## src/rtl/pipe_ctrl_pkg.sv

```systemverilog
// Shared types and defaults for the pipeline sequencing controller.
// Holds the controller state encoding and the bubble control word used by the stage registers.
package pipe_ctrl_pkg;

    localparam int REG_ADDR_W_DEF = 4;
    localparam int CNT_W_DEF      = 16;

    typedef enum logic [1:0] {
        RUN      = 2'd0,
        MEM_WAIT = 2'd1,
        ERR      = 2'd2
    } state_e;

    typedef struct packed {
        logic                      reg_we;
        logic                      mem_rd;
        logic                      mem_wr;
        logic                      branch;
        logic [REG_ADDR_W_DEF-1:0] rd;
    } ctrl_t;

    // A flushed stage register loads this, so nothing downstream acts on it.
    localparam ctrl_t BUBBLE_CTRL = '0;

endpackage

```

## src/rtl/pipe_hazard_detect.sv

```systemverilog
// Load-use hazard detect between the ID and EX instructions; purely combinational.
// Latency 0; no backpressure of its own, the result feeds the stall decision.
module pipe_hazard_detect
    import pipe_ctrl_pkg::*;
#(
    parameter int REG_ADDR_W = REG_ADDR_W_DEF
) (
    input  logic [REG_ADDR_W-1:0] id_rs1,
    input  logic [REG_ADDR_W-1:0] id_rs2,
    input  logic                  id_uses_rs1,
    input  logic                  id_uses_rs2,
    input  logic [REG_ADDR_W-1:0] ex_rd,
    input  logic                  ex_is_load,
    output logic                  lu
);

    always_comb begin
        lu = ex_is_load & ((id_uses_rs1 & (id_rs1 == ex_rd)) |
                           (id_uses_rs2 & (id_rs2 == ex_rd)));
    end

endmodule

```

## src/rtl/pipe_stage_ctrl.sv

```systemverilog
// Pipeline sequencer: stage enables, flushes, PC write, dmem req/ack wait, timeout error, stall count.
// Latency 0 (decisions combinational from state and inputs); dmem wait freezes every stage until ack.
module pipe_stage_ctrl
    import pipe_ctrl_pkg::*;
#(
    parameter int REG_ADDR_W  = REG_ADDR_W_DEF,
    parameter int MEM_TIMEOUT = 15,
    parameter int CNT_W       = CNT_W_DEF
) (
    input  logic                  clk,
    input  logic                  rst_n,
    input  logic [REG_ADDR_W-1:0] id_rs1,
    input  logic [REG_ADDR_W-1:0] id_rs2,
    input  logic                  id_uses_rs1,
    input  logic                  id_uses_rs2,
    input  logic [REG_ADDR_W-1:0] ex_rd,
    input  logic                  ex_is_load,
    input  logic                  ex_branch_taken,
    input  logic                  mem_is_access,
    input  logic                  dmem_ack,
    output logic                  dmem_req,
    output logic                  en_if_id,
    output logic                  en_id_ex,
    output logic                  en_ex_mem,
    output logic                  en_mem_wb,
    output logic                  flush_if_id,
    output logic                  flush_id_ex,
    output logic                  pc_we,
    output logic                  mem_err,
    output logic [CNT_W-1:0]      stall_cnt
);

    localparam int WC_W = $clog2(MEM_TIMEOUT + 1);
    localparam logic [WC_W-1:0] WAIT_LAST = WC_W'(MEM_TIMEOUT);

    state_e            state_q, state_d;
    logic [WC_W-1:0]   wait_cnt_q, wait_cnt_d;
    logic              mem_err_q, mem_err_d;
    logic [CNT_W-1:0]  stall_cnt_q, stall_cnt_d;

    logic              lu;
    logic              req_c, pc_we_c, fl_if_id_c, fl_id_ex_c;
    logic [3:0]        en_c;

    pipe_hazard_detect #(.REG_ADDR_W(REG_ADDR_W)) u_hazard (
        .id_rs1      (id_rs1),
        .id_rs2      (id_rs2),
        .id_uses_rs1 (id_uses_rs1),
        .id_uses_rs2 (id_uses_rs2),
        .ex_rd       (ex_rd),
        .ex_is_load  (ex_is_load),
        .lu          (lu)
    );

    always_comb begin
        state_d     = state_q;
        wait_cnt_d  = wait_cnt_q;
        mem_err_d   = mem_err_q;
        stall_cnt_d = stall_cnt_q;
        req_c       = 1'b0;
        en_c        = 4'b0000;
        pc_we_c     = 1'b0;
        fl_if_id_c  = 1'b0;
        fl_id_ex_c  = 1'b0;

        case (state_q)
            RUN: begin
                req_c = mem_is_access;
                if (mem_is_access && !dmem_ack) begin
                    state_d    = MEM_WAIT;
                    wait_cnt_d = WC_W'(1);
                end else if (ex_branch_taken) begin
                    en_c       = 4'b1111;
                    pc_we_c    = 1'b1;
                    fl_if_id_c = 1'b1;
                    fl_id_ex_c = 1'b1;
                end else if (lu) begin
                    // ID holds and re-issues next cycle; a bubble goes into ID/EX.
                    en_c       = 4'b0111;
                    fl_id_ex_c = 1'b1;
                end else begin
                    en_c    = 4'b1111;
                    pc_we_c = 1'b1;
                end
            end
            MEM_WAIT: begin
                req_c = 1'b1;
                if (dmem_ack) begin
                    en_c       = 4'b1111;
                    pc_we_c    = 1'b1;
                    state_d    = RUN;
                    wait_cnt_d = '0;
                end else if (wait_cnt_q == WAIT_LAST) begin
                    state_d   = ERR;
                    mem_err_d = 1'b1;
                end else begin
                    wait_cnt_d = wait_cnt_q + 1'b1;
                end
            end
            ERR: begin
                mem_err_d = 1'b1;
            end
            default: begin
                state_d = RUN;
            end
        endcase

        if (!pc_we_c && state_q != ERR && stall_cnt_q != {CNT_W{1'b1}}) begin
            stall_cnt_d = stall_cnt_q + 1'b1;
        end
    end

    always_ff @(posedge clk or negedge rst_n) begin
        if (!rst_n) begin
            state_q     <= RUN;
            wait_cnt_q  <= '0;
            mem_err_q   <= 1'b0;
            stall_cnt_q <= '0;
        end else begin
            state_q     <= state_d;
            wait_cnt_q  <= wait_cnt_d;
            mem_err_q   <= mem_err_d;
            stall_cnt_q <= stall_cnt_d;
        end
    end

    // Gating with rst_n drops the request at once when reset lands mid-access.
    assign dmem_req    = rst_n & req_c;
    assign en_if_id    = rst_n & en_c[3];
    assign en_id_ex    = rst_n & en_c[2];
    assign en_ex_mem   = rst_n & en_c[1];
    assign en_mem_wb   = rst_n & en_c[0];
    assign flush_if_id = rst_n & fl_if_id_c;
    assign flush_id_ex = rst_n & fl_id_ex_c;
    assign pc_we       = rst_n & pc_we_c;
    assign mem_err     = mem_err_q;
    assign stall_cnt   = stall_cnt_q;

endmodule

```

## config.mk

```make
export PLATFORM = ihp-sg13g2
export DESIGN_NAME = pipe_stage_ctrl
export DESIGN_NICKNAME = d
export VERILOG_FILES = /design/src/rtl/pipe_ctrl_pkg.sv /design/src/rtl/pipe_hazard_detect.sv /design/src/rtl/pipe_stage_ctrl.sv
export SDC_FILE = /design/constraint.sdc
export NUM_CORES = 1
export LEC_CHECK = 0
export ABC_AREA = 1
export CAP_MARGIN = 20
export CORE_MARGIN = 17
export CORE_UTILIZATION = 55
export DETAILED_ROUTE_END_ITERATION = 7
export DONT_BUFFER_PORTS = 1
export MAX_ROUTING_LAYER = Metal4
export PLACE_DENSITY = 0.73
export SLEW_MARGIN = 20
export SYNTH_ARGS = -nofsm -noshare
export SYNTH_HDL_FRONTEND = slang
export SYNTH_SLANG_ARGS = --single-unit
```

## constraint.sdc

```tcl
create_clock -name clk -period 2.4 [get_ports clk]
set_input_delay 0.24 -clock clk [delete_from_list [all_inputs] [get_ports clk]]
set_output_delay 0.24 -clock clk [all_outputs]
set_load 0.01 [all_outputs]
```

# After elaboration in Yosys (flattened, before gate mapping)
# Cells that the tools add are included.
[word_totals] reg_bits=23 inputBits=20 out_inout_bits=25 elab_cells=71
[classes] addsub=2 eq_ne=12 muxes=29 n_bitwise=13 reduce_logical=11
[ops] op="4-bit 2-to-1 mux" n=7
[ops] op="16-bit by 1-bit adder with 16-bit output (second input constant)" n=1
[ops] op="16-bit inequality test (second input constant)" n=1
[ops] op="4-bit case mux with 2 select lines" n=2
[ops] op="1-bit 2-to-1 mux" n=13
[ops] op="1-bit bitwise AND" n=11
[ops] op="3-bit AND reduction" n=3
[ops] op="4-bit equality test" n=2
[ops] op="2-bit inequality test (second input constant)" n=4
[ops] op="2-bit 2-to-1 mux" n=3
[ops] op="3-bit inequality test (second input constant)" n=2
[ops] op="1-bit case mux with 2 select lines" n=3
[ops] op="2-bit case mux with 3 select lines" n=1
[ops] op="4-bit by 1-bit adder with 4-bit output (second input constant)" n=1
[ops] op="4-bit equality test (second input constant)" n=1
[ops] op="2-bit nonzero test" n=2
[ops] op="1-bit logical AND" n=3
[ops] op="2-bit by 1-bit equality test with 1-bit output (second input constant)" n=1
[ops] op="2-bit equality test (second input constant)" n=1
[ops] op="1-bit logical NOT" n=2
[ops] op="2-bit logical NOT" n=1
[ops] op="1-bit NOT" n=1
[ops] op="1-bit OR" n=1

# Depth between registers and ports, before layout
# Gate-level depths: netlist (run 1).
[logic_depth] ltp_word=11 ltp_mapped=14 ltp_nobuf=13

# By module
# A second synthesis (run 1) with hierarchy kept.
[hier_totals] hier_cells=186 area_unflattened_um2=2607.3
[by_module_without_submodules] module="pipe_stage_ctrl" n_inst=1 cells_each=159 area_each_um2=2358.7 seq_area_each_um2=1126.7
[by_module_without_submodules] module="pipe_hazard_detect" n_inst=1 cells_each=27 area_each_um2=248.6 seq_area_each_um2=0.0

# Worst setup path after synthesis (run 1)
# No wires, ideal clock.
[synth_timing] kind="register to register" startpoint="register stall_cnt_q[0] (netlist: stall_cnt[0])" endpoint="register stall_cnt_q[9] (netlist: stall_cnt[9])" setup_time_ps=118 arrival_time_ps=1545 t_required_ps=2282 path_slack_ps=737 path_stages_with_launch=12 n_path_buf=1 period_less_slack_ps=1663 path_cell_list="dfrbpq_1 nand2_2 nor3_2 nand4_1 nor3_2 nand3_1 nor3_2 nand3_1 nand2_2 buf_8 nand2_2 nand2_1"
[synth_between] elab_chain_len=2 word_cells_on_any_way=3 cone_classes="add/sub: 1; eq/ne: 1; reduce/logical: 1"
[synth_lines] item="from (decl)" line="pipe_stage_ctrl.sv:39" rtl="logic [CNT_W-1:0] stall_cnt_q, stall_cnt_d;"
[synth_lines] item="from (signal assigned)" line="pipe_stage_ctrl.sv:123" rtl="stall_cnt_q <= stall_cnt_d;"
[synth_lines] item="branches (longest 2 deep; another with 16-bit by 1-bit adder with 16-bit output)"
# Parallel ways; which one is timed is not known.
# A chain may end at the register's enable or synchronous reset.

# Worst setup path in the final report (run 1)
[layout_timing] startpoint="register stall_cnt_q[0] (netlist: stall_cnt[0])" endpoint="register stall_cnt_q[2] (netlist: stall_cnt[2])"
# The elaborated chain is that of the path after synthesis.

==> report_table.html, run 1 <==
<table>
<tr><th>Metric</th><th>Value</th></tr>
<tr><th colspan="2">Status</th></tr>
<tr><td>Run status</td><td>completed</td></tr>
<tr><th colspan="2">STA</th></tr>
<tr><td>Endpoints failing hold</td><td>0</td></tr>
<tr><td>Post-route clock skew</td><td>0.00783 ns</td></tr>
<tr><td>Setup repair after global routing missed its margin</td><td>false</td></tr>
<tr><td>Post-layout minimum cycle time</td><td>2.00 ns</td></tr>
<tr><td>Final sum of negative setup slack</td><td>0 ns</td></tr>
<tr><td>Number of max-fanout violations in the final report</td><td>0</td></tr>
<tr><td>Slew Viols, Final</td><td>0</td></tr>
<tr><td>Transition time at the pin with the least slew margin</td><td>0.314 ns</td></tr>
<tr><td>Share of the clock period used by the worst path</td><td>0.832</td></tr>
<tr><td>Worst hold slack</td><td>0.129 ns</td></tr>
<tr><td>Timing-limited maximum frequency</td><td>501 MHz</td></tr>
<tr><td>Max-slew headroom at the worst pin</td><td>0.875</td></tr>
<tr><td>Final setup violating endpoints</td><td>0</td></tr>
<tr><th colspan="2">Logic synthesis</th></tr>
<tr><td>Total of warnings raised by yosys</td><td>1</td></tr>
<tr><td>Post-synthesis net count</td><td>208</td></tr>
<tr><td>Top cells by area in the synthesized netlist</td><td>sg13g2_dfrbpq_1, sg13g2_nand2_1, sg13g2_nand3_1, sg13g2_inv_1, sg13g2_nand2_2</td></tr>
<tr><td>Cells after Synth</td><td>188</td></tr>
<tr><td>Number of distinct standard cells referenced by the synthesized netlist</td><td>24</td></tr>
<tr><td>Portion of the post-synthesis area used by sequential elements</td><td>0.439</td></tr>
<tr><td>Summed instance area of the synthesized netlist</td><td>0.00257 mm²</td></tr>
<tr><td>Area share of the largest cell type after synthesis</td><td>0.439</td></tr>
<tr><td>Leading area contributor after synthesis</td><td>sg13g2_dfrbpq_1</td></tr>
<tr><td>Average footprint of a synthesized cell</td><td>13.6 µm²</td></tr>
<tr><td>Number of flip-flops and latches in the synthesized netlist</td><td>23</td></tr>
<tr><th colspan="2">Floorplanning</th></tr>
<tr><td>Number of rows in the core area</td><td>17</td></tr>
<tr><td>Num ports</td><td>45</td></tr>
<tr><td>Die ar.</td><td>0.0105 mm²</td></tr>
<tr><td>Starting utilization of the core area</td><td>0.590</td></tr>
<tr><td>Die span in y</td><td>102 µm</td></tr>
<tr><td>DIE WIDTH</td><td>102 µm</td></tr>
<tr><td>Tapcells inserted</td><td>0</td></tr>
<tr><td>Area of the core</td><td>0.00435 mm²</td></tr>
<tr><th colspan="2">Critical path</th></tr>
<tr><td>Cell-by-cell listing of the critical path</td><td>nand2_2, nor3_2, nand4_1, nor3_2, nand3_1, nor3_2, nand3_1, buf_1, buf_1, nand3_1, nand2_1</td></tr>
<tr><td>Worst setup EP type</td><td>flop</td></tr>
<tr><td>Startpoint of the most critical register-to-register path</td><td>stall_cnt[0]</td></tr>
<tr><td>Required time of the worst setup path</td><td>2.49 ns</td></tr>
<tr><td>Kind of cell adding the most delay to the critical path</td><td>simple AND/OR/NAND/NOR gates</td></tr>
<tr><td>Startpoint kind of the worst setup timing path</td><td>flop</td></tr>
<tr><td>Cell with the largest stage delay on the worst path</td><td>sg13g2_dfrbpq_1</td></tr>
<tr><td>Signal arrival time at the worst endpoint</td><td>2.09 ns</td></tr>
<tr><td>Startpoint of the most critical setup path</td><td>stall_cnt[0]</td></tr>
<tr><td>Biggest cell delay along the critical path</td><td>0.28 ns</td></tr>
<tr><td>CP Buf/Inv Count</td><td>2</td></tr>
<tr><td>Worst setup path class</td><td>flop to flop</td></tr>
<tr><td>Register-to-Register Setup Slack</td><td>0.40 ns</td></tr>
<tr><td>Biggest fanout along the worst timing path</td><td>7</td></tr>
<tr><th colspan="2">Finish</th></tr>
<tr><td>Final antenna diode count</td><td>0</td></tr>
<tr><td>Fraction of the core area covered by cells at the end of the flow</td><td>0.596</td></tr>
<tr><td>Fraction of layout cells with a size suffix above 1</td><td>0.109</td></tr>
<tr><td>Final nets</td><td>214</td></tr>
<tr><td>Synthesis-to-layout area growth</td><td>1.06%</td></tr>
<tr><td>Most common cell after layout, fill and taps aside</td><td>sg13g2_nand2_1</td></tr>
<tr><td>Commonest cells after routing, fill and taps aside</td><td>sg13g2_nand2_1, sg13g2_inv_1, sg13g2_dfrbpq_1, sg13g2_nand3_1, sg13g2_nor2_1</td></tr>
<tr><th colspan="2">Detailed routing</th></tr>
<tr><td>Number of vias after detailed routing</td><td>1,169</td></tr>
<tr><td>Via-to-Cell Ratio</td><td>6.06</td></tr>
<tr><td>Total wire length</td><td>4560 µm</td></tr>
<tr><td>Number of design-rule violations left by the first detailed-router iteration</td><td>133</td></tr>
<tr><td>Wire per inst</td><td>23.6 µm</td></tr>
<tr><td>Number of iterations in the first detailed-routing pass</td><td>4</td></tr>
<tr><td>Number of remaining DRC errors</td><td>0</td></tr>
<tr><td>Detail Route Antenna Nets</td><td>0</td></tr>
<tr><th colspan="2">Clocking</th></tr>
<tr><td>TritonCTS clock tree</td><td>built</td></tr>
<tr><td>H-tree depth reported by CTS</td><td>2</td></tr>
<tr><td>Clock sinks</td><td>23</td></tr>
<tr><td>Clock slew at the register clock pins of the worst setup and hold paths</td><td>0.07 ns</td></tr>
<tr><td>Number of clock buffers inserted by TritonCTS</td><td>5</td></tr>
<tr><td>Count of hold-fix buffers inserted at cts</td><td>0</td></tr>
<tr><td>Maximum clock path buffer count</td><td>2</td></tr>
<tr><td>Root Buffer Master</td><td>sg13g2_buf_2</td></tr>
<tr><td>Number of instances resized during post-cts repair</td><td>0</td></tr>
<tr><td>Number of buffers added for setup after CTS</td><td>0</td></tr>
<tr><td>Clock insertion delay at the later pin of the skew report</td><td>0.20 ns</td></tr>
<tr><th colspan="2">Min path</th></tr>
<tr><td>Path category of the worst min-delay check</td><td>primary input to async pin</td></tr>
<tr><th colspan="2">Placed design</th></tr>
<tr><td>Global placement routability congestion</td><td>0.693</td></tr>
<tr><td>DP Wirelength</td><td>3730 µm</td></tr>
<tr><td>Port bufs</td><td>0</td></tr>
<tr><th colspan="2">GRT</th></tr>
<tr><td>Maximum number of pins on one net before global-route repair</td><td>26</td></tr>
<tr><td>Total global routing track utilization</td><td>0.0887</td></tr>
<tr><td>Wire length of the first global-routing pass</td><td>7320 µm</td></tr>
<tr><td>Remaining global-route overflow</td><td>0</td></tr>
<tr><td>Initial antenna violation count</td><td>0</td></tr>
<tr><td>Number of global-route vias before repair</td><td>1,138</td></tr>
<tr><th colspan="2">Run</th></tr>
<tr><td>Max-cap violations</td><td>0</td></tr>
<tr><th colspan="2">Pwr</th></tr>
<tr><td>Static leakage</td><td>117 nW</td></tr>
<tr><td>Worst supply voltage drop on vdd</td><td>5.32 mV</td></tr>
<tr><td>Areal power density over the cells</td><td>412 mW/mm²</td></tr>
</table>
[synthesized netlist by cell type]
master,number
sg13g2_nor3_2,3
sg13g2_o21ai_1,9
sg13g2_nor2_1,15
sg13g2_a22oi_1,1
sg13g2_nand4_1,2
sg13g2_and2_1,1
sg13g2_nand2_1,38
sg13g2_a21oi_1,11
sg13g2_buf_1,4
sg13g2_mux2_1,1
sg13g2_buf_2,1
sg13g2_nand2_2,12
sg13g2_nand3_1,18
sg13g2_dfrbpq_1,23
sg13g2_nor2b_1,5
sg13g2_xor2_1,4
sg13g2_inv_1,25
sg13g2_a221oi_1,1
sg13g2_a21o_1,1
sg13g2_xnor2_1,6
sg13g2_buf_8,1
sg13g2_or2_1,1
sg13g2_nand2b_1,1
sg13g2_nor3_1,4
[worst paths after layout]
path                            cells past startpoint             to
worst min-delay path                                0  wait_cnt_q[3]
worst max-delay path                               11   stall_cnt[2]
max in group asynchronous                           0   stall_cnt[3]
worst max register to register                     11   stall_cnt[2]
min in group clk                                    2  wait_cnt_q[0]
worst min register to register                      2  wait_cnt_q[2]
[through the flow]
stage                     setup slack, ns  std cells  total power, mW  instance area [µm²]
after global placement              0.573        187            0.941                 2540
after CTS                           0.392        193             1.08                 2590
after floorplan                     0.737        188            0.910                 2570
final                               0.403        193             1.07                 2590
after detailed placement            0.446        187            0.958                 2540
after global routing                0.179        193             1.13                 2590
[power by group]
part	total, mW	switching, mW	internal (mW)
clock network	0.122	0.0794	0.0430
logic	0.270	0.169	0.100
registers	0.677	0.0595	0.617
total	1.07	0.308	0.761
[cell type report]
class                      instances  area, µm²
multi-input combinational        134       1240
timing repair buffer               5       38.1
inverter                          25        136
clock buffer                       5       45.4
clock inverter                     1       5.44
fill                             242       1760
sequential                        23       1130
[worst register-to-register path, stage by stage (launching register included)]
cell and delay [ns]:
sg13g2_dfrbpq_1 0.28, sg13g2_nand2_2 0.10, sg13g2_nor3_2 0.17, sg13g2_nand4_1 0.25, sg13g2_nor3_2 0.18, sg13g2_nand3_1 0.22, sg13g2_nor3_2 0.14, sg13g2_nand3_1 0.13
sg13g2_buf_1 0.16, sg13g2_buf_1 0.15, sg13g2_nand3_1 0.06, sg13g2_nand2_1 0.05
[state kept, by name, indices dropped and copies added (netlist names)]
name        count
stall_cnt      16
wait_cnt_q      4
state_q         2
mem_err         1
[routing by layer]
layer / vias up / routed length [µm] / global-route usage / share of wire
Metal1: 624 / - / - / -
Metal2: 507 / 2460 / 0.174 / 0.54
Metal3: 38 / 1910 / 0.0908 / 0.42
Metal4: 0 / 191 / 0.000467 / 0.042
Metal5: - / 0 / - / 0
[cell families (layout without fill, tap and decap cells)]
group                     after synthesis  in the layout  synth area share
xor gates and xnor gates               10             10            0.0566
and+or+nand+nor                       100            100             0.335
DFF                                    23             23             0.439
buffers and inverters                  31             36            0.0771
AOI/OAI and AO/OA                      23             23            0.0856
muxes                                   1              1           0.00707
No activity file was read; power rests on OpenSTA's default activity.
==> run 2: changes to the inputs <==
Settings changed: PLACE_DENSITY 0.73 to 0.76.
Clock period 2.4 ns to 1.7 ns, I/O delays scaled along.
==> run 2 against run 1 <==
  * Count of clock-buffer cells in the layout did not move
  * Total power increased by 46%
  * First-iteration DRC count decreased by 20%
  * Global-route usage up 0.15 points
  * Register-to-register slack got worse by 0.37 ns
  * Sequential cell count did not move
  * Die area unchanged
  * Hold slack worse by 0.069 ns
  * Utilization increased by 3.8 points
  * Sequential share of layout area decreased by 2.5 points
  * Combinational power grew 76%
  * Setup slack worse by 0.37 ns
==> report_table.html, run 2 (synthesis results as in run 1) <==
<table>
<tr><th>Metric</th><th>Value</th></tr>
<tr><th colspan="2">Pwr</th></tr>
<tr><td>Cell-internal power</td><td>1.11 mW</td></tr>
<tr><td>Clock network power share</td><td>0.109</td></tr>
<tr><td>Sw power</td><td>448 µW</td></tr>
<tr><td>Logic pwr share</td><td>0.304</td></tr>
<tr><td>Sequential Power Share</td><td>0.587</td></tr>
<tr><td>Areal power density over the cells</td><td>566 mW/mm²</td></tr>
<tr><td>Worst supply voltage drop on vdd</td><td>6.77 mV</td></tr>
<tr><td>Net switching fraction of the power</td><td>0.287</td></tr>
<tr><td>Static leakage</td><td>113 nW</td></tr>
<tr><th colspan="2">STA</th></tr>
<tr><td>Final sum of negative setup slack</td><td>0 ns</td></tr>
<tr><td>Transition time at the pin with the least slew margin</td><td>0.292 ns</td></tr>
<tr><td>Post-route clock skew</td><td>0.00864 ns</td></tr>
<tr><td>Endpoints failing hold</td><td>0</td></tr>
<tr><td>Worst setup margin</td><td>0.0339 ns</td></tr>
<tr><td>Post-layout minimum cycle time</td><td>1.67 ns</td></tr>
<tr><td>Share of the clock period used by the worst path</td><td>0.980</td></tr>
<tr><td>Final setup violating endpoints</td><td>0</td></tr>
<tr><td>Max-slew headroom at the worst pin</td><td>0.884</td></tr>
<tr><td>Timing-limited maximum frequency</td><td>600 MHz</td></tr>
<tr><td>Number of max-fanout violations in the final report</td><td>0</td></tr>
<tr><td>Setup repair after global routing missed its margin</td><td>true</td></tr>
<tr><td>Slew Viols, Final</td><td>0</td></tr>
<tr><th colspan="2">Critical path</th></tr>
<tr><td>Startpoint kind of the worst setup timing path</td><td>flop</td></tr>
<tr><td>Cell-by-cell listing of the critical path</td><td>nand2_2, nor3_2, nand4_1, buf_2, nor3_2, nand3_1, nor3_2, nand3_1, nand2_2, buf_2, nand2_1, nand2_1</td></tr>
<tr><td>Critical Path Most Common Cell</td><td>sg13g2_nor3_2</td></tr>
<tr><td>Worst setup path class</td><td>flop to flop</td></tr>
<tr><td>Cell with the largest stage delay on the worst path</td><td>sg13g2_dfrbpq_1</td></tr>
<tr><td>Worst setup EP type</td><td>flop</td></tr>
<tr><td>Startpoint of the most critical register-to-register path</td><td>stall_cnt[1]</td></tr>
<tr><td>Biggest fanout along the worst timing path</td><td>7</td></tr>
<tr><td>Signal arrival time at the worst endpoint</td><td>1.75 ns</td></tr>
<tr><td>Biggest cell delay along the critical path</td><td>0.20 ns</td></tr>
<tr><td>Startpoint of the most critical setup path</td><td>stall_cnt[1]</td></tr>
<tr><td>Required time of the worst setup path</td><td>1.79 ns</td></tr>
<tr><th colspan="2">GRT</th></tr>
<tr><td>Total global routing track utilization</td><td>0.0902</td></tr>
<tr><td>Number of global-route vias before repair</td><td>1,238</td></tr>
<tr><td>Maximum number of pins on one net before global-route repair</td><td>26</td></tr>
<tr><td>Initial antenna violation count</td><td>0</td></tr>
<tr><td>Wire length of the first global-routing pass</td><td>7520 µm</td></tr>
<tr><td>Remaining global-route overflow</td><td>0</td></tr>
<tr><th colspan="2">Detailed routing</th></tr>
<tr><td>Number of design-rule violations left by the first detailed-router iteration</td><td>106</td></tr>
<tr><td>Total wire length</td><td>4660 µm</td></tr>
<tr><td>Detail Route Antenna Nets</td><td>0</td></tr>
<tr><td>Number of vias after detailed routing</td><td>1,259</td></tr>
<tr><td>Wire per inst</td><td>22.1 µm</td></tr>
<tr><td>Number of iterations in the first detailed-routing pass</td><td>4</td></tr>
<tr><td>Number of remaining DRC errors</td><td>0</td></tr>
<tr><td>Via-to-Cell Ratio</td><td>5.97</td></tr>
<tr><th colspan="2">Clocking</th></tr>
<tr><td>H-tree depth reported by CTS</td><td>2</td></tr>
<tr><td>TritonCTS clock tree</td><td>built</td></tr>
<tr><td>Clock insertion delay at the later pin of the skew report</td><td>0.20 ns</td></tr>
<tr><td>Root Buffer Master</td><td>sg13g2_buf_2</td></tr>
<tr><td>Clock sinks</td><td>23</td></tr>
<tr><td>Clock slew at the register clock pins of the worst setup and hold paths</td><td>0.07 ns</td></tr>
<tr><td>Maximum clock path buffer count</td><td>2</td></tr>
<tr><td>Number of clock buffers inserted by TritonCTS</td><td>5</td></tr>
<tr><th colspan="2">Floorplanning</th></tr>
<tr><td>Die span in y</td><td>102 µm</td></tr>
<tr><td>Die ar.</td><td>0.0105 mm²</td></tr>
<tr><td>Area of the core</td><td>0.00435 mm²</td></tr>
<tr><td>Tapcells inserted</td><td>0</td></tr>
<tr><td>Starting utilization of the core area</td><td>0.590</td></tr>
<tr><td>DIE WIDTH</td><td>102 µm</td></tr>
<tr><td>Num ports</td><td>45</td></tr>
<tr><td>Number of rows in the core area</td><td>17</td></tr>
<tr><th colspan="2">Placed design</th></tr>
<tr><td>Global placement routability congestion</td><td>0.712</td></tr>
<tr><td>Worst slack at placement</td><td>0.0423 ns</td></tr>
<tr><td>Port bufs</td><td>0</td></tr>
<tr><td>Number of instances in the placed design</td><td>196</td></tr>
<tr><td>DP Wirelength</td><td>3620 µm</td></tr>
<tr><th colspan="2">Finish</th></tr>
<tr><td>Most common cell after layout, fill and taps aside</td><td>sg13g2_nand2_1</td></tr>
<tr><td>Synthesis-to-layout area growth</td><td>7.50%</td></tr>
<tr><td>Final antenna diode count</td><td>0</td></tr>
<tr><td>Final nets</td><td>232</td></tr>
<tr><td>Non-filler cells, final</td><td>211</td></tr>
<tr><td>Flip-flop count of the largest register after layout</td><td>16</td></tr>
<tr><td>Fraction of layout cells with a size suffix above 1</td><td>0.147</td></tr>
<tr><td># fillers</td><td>212</td></tr>
<tr><td>Fraction of the core area covered by cells at the end of the flow</td><td>0.634</td></tr>
<tr><td>Commonest cells after routing, fill and taps aside</td><td>sg13g2_nand2_1, sg13g2_inv_1, sg13g2_dfrbpq_1, sg13g2_nand3_1, sg13g2_buf_1</td></tr>
<tr><th colspan="2">Run</th></tr>
<tr><td>Max-cap violations</td><td>0</td></tr>
<tr><th colspan="2">Min path</th></tr>
<tr><td>Path category of the worst min-delay check</td><td>primary input to async pin</td></tr>
<tr><th colspan="2">Status</th></tr>
<tr><td>Run status</td><td>completed</td></tr>
</table>
## run 2: changes by cell type in the layout (fill, tap and decap cells not counted)
cell             before  now
sg13g2_buf_1          4   16
sg13g2_buf_2          6   10
sg13g2_buf_4          0    2
sg13g2_dfrbpq_1      23   22
sg13g2_dfrbpq_2       0    1
sg13g2_nand2_1       38   36
sg13g2_nand2_2       12   14
sg13g2_nor2_1        15   14
sg13g2_nor2_2         0    1
## run 2: critical path, delay by kind of cell (launching register included)
kind          cells  cell delay (ns)
buf+inv           2             0.25
flops             1             0.20
simple gates     10             1.09
## run 2: worst paths after layout
check / depth (start not counted) / slack [ns] / endpoint
setup / recovery: 12 / 0.03 / stall_cnt[4]
hold / removal: 0 / 0.06 / wait_cnt_q[3]
setup reg to reg: 12 / 0.03 / stall_cnt[4]
hold reg to reg: 2 / 0.29 / wait_cnt_q[2]
max in group asynchronous: 0 / 1.61 / stall_cnt[12]
min in group clk: 2 / 0.15 / wait_cnt_q[0]
## run 2: area by class of cell
cell class                 count  area, µm²  share of cell area
clock buffer                   5       45.4              0.0164
inverter                      25        136              0.0493
timing repair buffer          23        191              0.0691
sequential                    23       1130               0.409
clock inverter                 1       5.44             0.00197
multi-input combinational    134       1250               0.454
## run 2: stage by stage
| stage | hold WS, ns | total power, mW | cell area, µm² |
|---|---|---|---|
| 4_1_cts | 0.0607 | 1.54 | 2660 |
| 3_3_place_gp | 0.271 | 1.36 | 2610 |
| 2_1_floorplan | 0.261 | 1.28 | 2570 |
| 6_report | 0.0594 | 1.56 | 2760 |
| 5_1_grt | 0.0385 | 1.66 | 2760 |
| 3_5_place_dp | 0.275 | 1.38 | 2610 |
## run 2: what timing repair did
action                     4_1_cts  5_1_grt
gates resized for setup          0       10
setup buffers                    0        9
hold buffers                     0        0
setup endpoints to repair        0       16
## run 2: power by group through the flow
stage | Clock [mW] | Sequential [mW] | Combinational, mW
global placement | 0 | 0.926 | 0.431
detailed placement | 0 | 0.930 | 0.448
CTS | 0.176 | 0.915 | 0.450
global route | 0.195 | 0.924 | 0.542
floorplan | 0 | 0.949 | 0.335
finish | 0.170 | 0.916 | 0.475
## run 2: per-layer routing
metal | routed length [µm] | up-vias | part of all wire | track usage
Metal2 | 2520 | 566 | 0.54 | 0.172
Metal4 | 127 | 0 | 0.027 | 0.000467
Metal3 | 2010 | 30 | 0.43 | 0.0963
Metal1 | - | 663 | - | -
Metal5 | 0 | - | 0 | -
==> run 3: changes to the inputs <==
Settings changed: ABC_AREA 1 to not set, PLACE_DENSITY 0.76 to 0.75.
==> run 3 against run 2 <==
  * Cell area is 7.9% higher
  * Sequential share of layout area is 3.1 points lower
  * First-iteration DRC count is 41% lower
  * Critical path type unchanged
  * Largest power group unchanged
==> report_table.html, run 3 <==
<table>
<tr><th>Metric</th><th>Value</th></tr>
<tr><th colspan="2">Status</th></tr>
<tr><td>Run status</td><td>completed</td></tr>
<tr><th colspan="2">Critical path</th></tr>
<tr><td>Cell with the largest stage delay on the worst path</td><td>sg13g2_or4_1</td></tr>
<tr><td>Worst setup path class</td><td>flop to flop</td></tr>
<tr><td>Critical Path Most Common Cell</td><td>sg13g2_nand4_1</td></tr>
<tr><td>Signal arrival time at the worst endpoint</td><td>1.54 ns</td></tr>
<tr><td>Required time of the worst setup path</td><td>1.76 ns</td></tr>
<tr><td>CP Buf/Inv Count</td><td>0</td></tr>
<tr><td>Worst setup EP type</td><td>flop</td></tr>
<tr><td>Register-to-Register Setup Slack</td><td>0.22 ns</td></tr>
<tr><td>Depth of the worst register-to-register path</td><td>5</td></tr>
<tr><td>Cell-by-cell listing of the critical path</td><td>nand4_1, or4_1, or2_1, nand3_1, nand4_1</td></tr>
<tr><td>Startpoint of the most critical register-to-register path</td><td>stall_cnt[8]</td></tr>
<tr><td>Startpoint kind of the worst setup timing path</td><td>flop</td></tr>
<tr><td>Biggest cell delay along the critical path</td><td>0.35 ns</td></tr>
<tr><td>Kind of cell adding the most delay to the critical path</td><td>simple AND/OR/NAND/NOR gates</td></tr>
<tr><td>Biggest fanout along the worst timing path</td><td>8</td></tr>
<tr><td>FF-to-FF End</td><td>stall_cnt[12]</td></tr>
<tr><th colspan="2">Clocking</th></tr>
<tr><td>Count of hold-fix buffers inserted at cts</td><td>0</td></tr>
<tr><td>Clock insertion delay at the later pin of the skew report</td><td>0.19 ns</td></tr>
<tr><td>Number of instances resized during post-cts repair</td><td>0</td></tr>
<tr><td>Number of buffers added for setup after CTS</td><td>0</td></tr>
<tr><td>Clock sinks</td><td>23</td></tr>
<tr><td>H-tree depth reported by CTS</td><td>2</td></tr>
<tr><td>Maximum clock path buffer count</td><td>2</td></tr>
<tr><td>TritonCTS clock tree</td><td>built</td></tr>
<tr><td>Number of clock buffers inserted by TritonCTS</td><td>5</td></tr>
<tr><td>Root Buffer Master</td><td>sg13g2_buf_4</td></tr>
<tr><td>Clock slew at the register clock pins of the worst setup and hold paths</td><td>0.05 ns</td></tr>
<tr><th colspan="2">Floorplanning</th></tr>
<tr><td>Die span in y</td><td>107 µm</td></tr>
<tr><td>Area of the core</td><td>0.00496 mm²</td></tr>
<tr><td>Die ar.</td><td>0.0115 mm²</td></tr>
<tr><td>Tapcells inserted</td><td>0</td></tr>
<tr><td>Starting utilization of the core area</td><td>0.597</td></tr>
<tr><td>Number of rows in the core area</td><td>18</td></tr>
<tr><td>DIE WIDTH</td><td>107 µm</td></tr>
<tr><td>Num ports</td><td>45</td></tr>
<tr><th colspan="2">Logic synthesis</th></tr>
<tr><td>Number of flip-flops and latches in the synthesized netlist</td><td>23</td></tr>
<tr><td>Post-synthesis net count</td><td>233</td></tr>
<tr><td>Average footprint of a synthesized cell</td><td>13.9 µm²</td></tr>
<tr><td>Commonest cells in the synthesized netlist</td><td>sg13g2_nand3_1, sg13g2_dfrbpq_1, sg13g2_a21oi_1</td></tr>
<tr><td>Top cells by area in the synthesized netlist</td><td>sg13g2_dfrbpq_1, sg13g2_nand3_1, sg13g2_a21oi_1, sg13g2_o21ai_1, sg13g2_nor3_1</td></tr>
<tr><td>Area fraction in and, or, nand and nor cells after synthesis</td><td>0.353</td></tr>
<tr><td>Compound-gate portion of the synthesized area</td><td>0.133</td></tr>
<tr><td>Fraction of synthesized cell area in xor and xnor cells</td><td>0.0392</td></tr>
<tr><td>Proportion of synthesized area in mux cells</td><td>0.0245</td></tr>
<tr><td>Area share of the largest cell type after synthesis</td><td>0.380</td></tr>
<tr><td>Number of distinct standard cells referenced by the synthesized netlist</td><td>29</td></tr>
<tr><td>Portion of the post-synthesis area used by sequential elements</td><td>0.380</td></tr>
<tr><td>Leading area contributor after synthesis</td><td>sg13g2_dfrbpq_1</td></tr>
<tr><td>Cells after Synth</td><td>213</td></tr>
<tr><td>Most common cell in the synthesized netlist</td><td>sg13g2_nand3_1</td></tr>
<tr><td>Combinational family with the most area after synthesis</td><td>simple AND/OR/NAND/NOR gates</td></tr>
<tr><td>Post-synth top flop</td><td>sg13g2_dfrbpq_1</td></tr>
<tr><td>Summed instance area of the synthesized netlist</td><td>0.00296 mm²</td></tr>
<tr><td>Total of warnings raised by yosys</td><td>1</td></tr>
<tr><th colspan="2">STA</th></tr>
<tr><td>Share of the clock period used by the worst path</td><td>0.869</td></tr>
<tr><td>Final setup violating endpoints</td><td>0</td></tr>
<tr><td>Transition time at the pin with the least slew margin</td><td>0.331 ns</td></tr>
<tr><td>Worst hold slack</td><td>0.0739 ns</td></tr>
<tr><td>Number of max-fanout violations in the final report</td><td>0</td></tr>
<tr><td>Endpoints failing hold</td><td>0</td></tr>
<tr><td>Post-route clock skew</td><td>0.00438 ns</td></tr>
<tr><td>Worst setup margin</td><td>0.222 ns</td></tr>
<tr><td>Setup repair after global routing missed its margin</td><td>false</td></tr>
<tr><td>Post-layout minimum cycle time</td><td>1.48 ns</td></tr>
<tr><td>Slew Viols, Final</td><td>0</td></tr>
<tr><td>Final sum of negative setup slack</td><td>0 ns</td></tr>
<tr><td>Timing-limited maximum frequency</td><td>677 MHz</td></tr>
<tr><td>Max-slew headroom at the worst pin</td><td>0.868</td></tr>
<tr><th colspan="2">GRT</th></tr>
<tr><td>Maximum number of pins on one net before global-route repair</td><td>25</td></tr>
<tr><td>Number of global-route vias before repair</td><td>1,465</td></tr>
<tr><td>Wire length of the first global-routing pass</td><td>9420 µm</td></tr>
<tr><td>Remaining global-route overflow</td><td>0</td></tr>
<tr><td>Initial antenna violation count</td><td>0</td></tr>
<tr><td>Total global routing track utilization</td><td>0.102</td></tr>
<tr><th colspan="2">Detailed routing</th></tr>
<tr><td>Number of design-rule violations left by the first detailed-router iteration</td><td>63</td></tr>
<tr><td>Routed wire length on Metal3</td><td>2540 µm</td></tr>
<tr><td>Number of iterations in the first detailed-routing pass</td><td>4</td></tr>
<tr><td>Wire per inst</td><td>28.3 µm</td></tr>
<tr><td>Total wire length</td><td>6090 µm</td></tr>
<tr><td>Number of remaining DRC errors</td><td>0</td></tr>
<tr><td>Detail Route Antenna Nets</td><td>0</td></tr>
<tr><td>Number of vias after detailed routing</td><td>1,564</td></tr>
<tr><td>Via-to-Cell Ratio</td><td>7.27</td></tr>
<tr><td>Length of routed wiring on Metal2</td><td>3250 µm</td></tr>
<tr><td>Amount of wire on Metal4 after detailed routing</td><td>300 µm</td></tr>
<tr><th colspan="2">Pwr</th></tr>
<tr><td>Static leakage</td><td>136 nW</td></tr>
<tr><td>Worst supply voltage drop on vdd</td><td>3.73 mV</td></tr>
<tr><td>Cell-internal power</td><td>830 µW</td></tr>
<tr><td>Sequential Power Share</td><td>0.734</td></tr>
<tr><td>Logic pwr share</td><td>0.026</td></tr>
<tr><td>Sw power</td><td>135 µW</td></tr>
<tr><td>Areal power density over the cells</td><td>324 mW/mm²</td></tr>
<tr><td>Net switching fraction of the power</td><td>0.140</td></tr>
<tr><td>Clock network power share</td><td>0.240</td></tr>
<tr><th colspan="2">Finish</th></tr>
<tr><td>Fraction of the core area covered by cells at the end of the flow</td><td>0.599</td></tr>
<tr><td>Fraction of layout cells with a size suffix above 1</td><td>0.0326</td></tr>
<tr><td>Flip-flop count of the largest register after layout</td><td>16</td></tr>
<tr><td>Final nets</td><td>236</td></tr>
<tr><td>Synthesis-to-layout area growth</td><td>0.367%</td></tr>
<tr><td>Commonest cells after routing, fill and taps aside</td><td>sg13g2_nand3_1, sg13g2_dfrbpq_1, sg13g2_a21oi_1, sg13g2_o21ai_1, sg13g2_inv_1</td></tr>
<tr><td>Non-filler cells, final</td><td>215</td></tr>
<tr><td>Most common cell after layout, fill and taps aside</td><td>sg13g2_nand3_1</td></tr>
<tr><td>Final antenna diode count</td><td>0</td></tr>
<tr><th colspan="2">Placed design</th></tr>
<tr><td>Worst slack at placement</td><td>0.239 ns</td></tr>
<tr><td>Global placement routability congestion</td><td>0.568</td></tr>
<tr><td>Port bufs</td><td>0</td></tr>
<tr><td>Number of instances in the placed design</td><td>209</td></tr>
<tr><td>DP Wirelength</td><td>4710 µm</td></tr>
<tr><th colspan="2">Run</th></tr>
<tr><td>Max-cap violations</td><td>0</td></tr>
<tr><th colspan="2">Min path</th></tr>
<tr><td>Path category of the worst min-delay check</td><td>primary input to async pin</td></tr>
</table>
==> run 3: cell count changes after synthesis, sizes merged, moves of 7 or more <==
cell	before	now
a21oi	11	19
nand3	18	29
nand4	2	9
nand2	50	13
buf	6	14
inv	25	13
==> run 3: cell type report <==
| type | count | area [µm²] |
|---|---|---|
| Multi-Input combinational cell | 163 | 1630 |
| Clock inverter | 1 | 5.44 |
| Sequential cell | 23 | 1130 |
| Timing Repair Buffer | 10 | 72.6 |
| Clock buffer | 5 | 72.6 |
| Inverter | 13 | 70.8 |
| Fill cell | 272 | 1990 |
==> run 3: power groups by stage <==
stage | Sequential, mW | Clock [mW] | Combinational [mW]
2_1_floorplan | 0.717 | 0 | 0.0231
3_3_place_gp | 0.717 | 0 | 0.0233
3_5_place_dp | 0.717 | 0 | 0.0248
4_1_cts | 0.708 | 0.237 | 0.0250
5_1_grt | 0.707 | 0.255 | 0.0279
6_report | 0.708 | 0.232 | 0.0254
==> run 3: logic make-up (layout without fill, tap and decap cells) <==
family | count (synthesis) | count (layout)
AOI/OAI and AO/OA | 40 | 40
xor gates and xnor gates | 8 | 8
buffers and inverters | 27 | 29
DFF | 23 | 23
muxes | 4 | 4
and+or+nand+nor | 111 | 111
==> run 3: worst register-to-register path: cells and delay by family, from the launching register on <==
kind | cells | stage delay (ns)
and+or+nand+nor | 5 | 1.06
DFF | 1 | 0.29
==> run 3: metal layers <==
layer | track usage | part of all wire
Metal5 | - | 0
Metal4 | 0 | 0.049
Metal3 | 0.109 | 0.42
Metal2 | 0.196 | 0.53
==> run 3: how the worst max path moves through the flow <==
stage                             from             to  cells past startpoint
final                     stall_cnt[8]  stall_cnt[12]                      5
after CTS                 stall_cnt[8]  stall_cnt[12]                      5
after global placement    stall_cnt[8]  stall_cnt[12]                      5
after detailed placement  stall_cnt[8]  stall_cnt[12]                      5
after floorplan           stall_cnt[8]  stall_cnt[12]                      7
after global routing      stall_cnt[8]  stall_cnt[12]                      5
==> run 3: through the flow <==
| step | power, mW | area, µm² |
|---|---|---|
| finish | 0.965 | 2980 |
| floorplan | 0.740 | 2960 |
| detailed placement | 0.742 | 2900 |
| global placement | 0.740 | 2900 |
| CTS | 0.970 | 2980 |
| global route | 0.991 | 2980 |
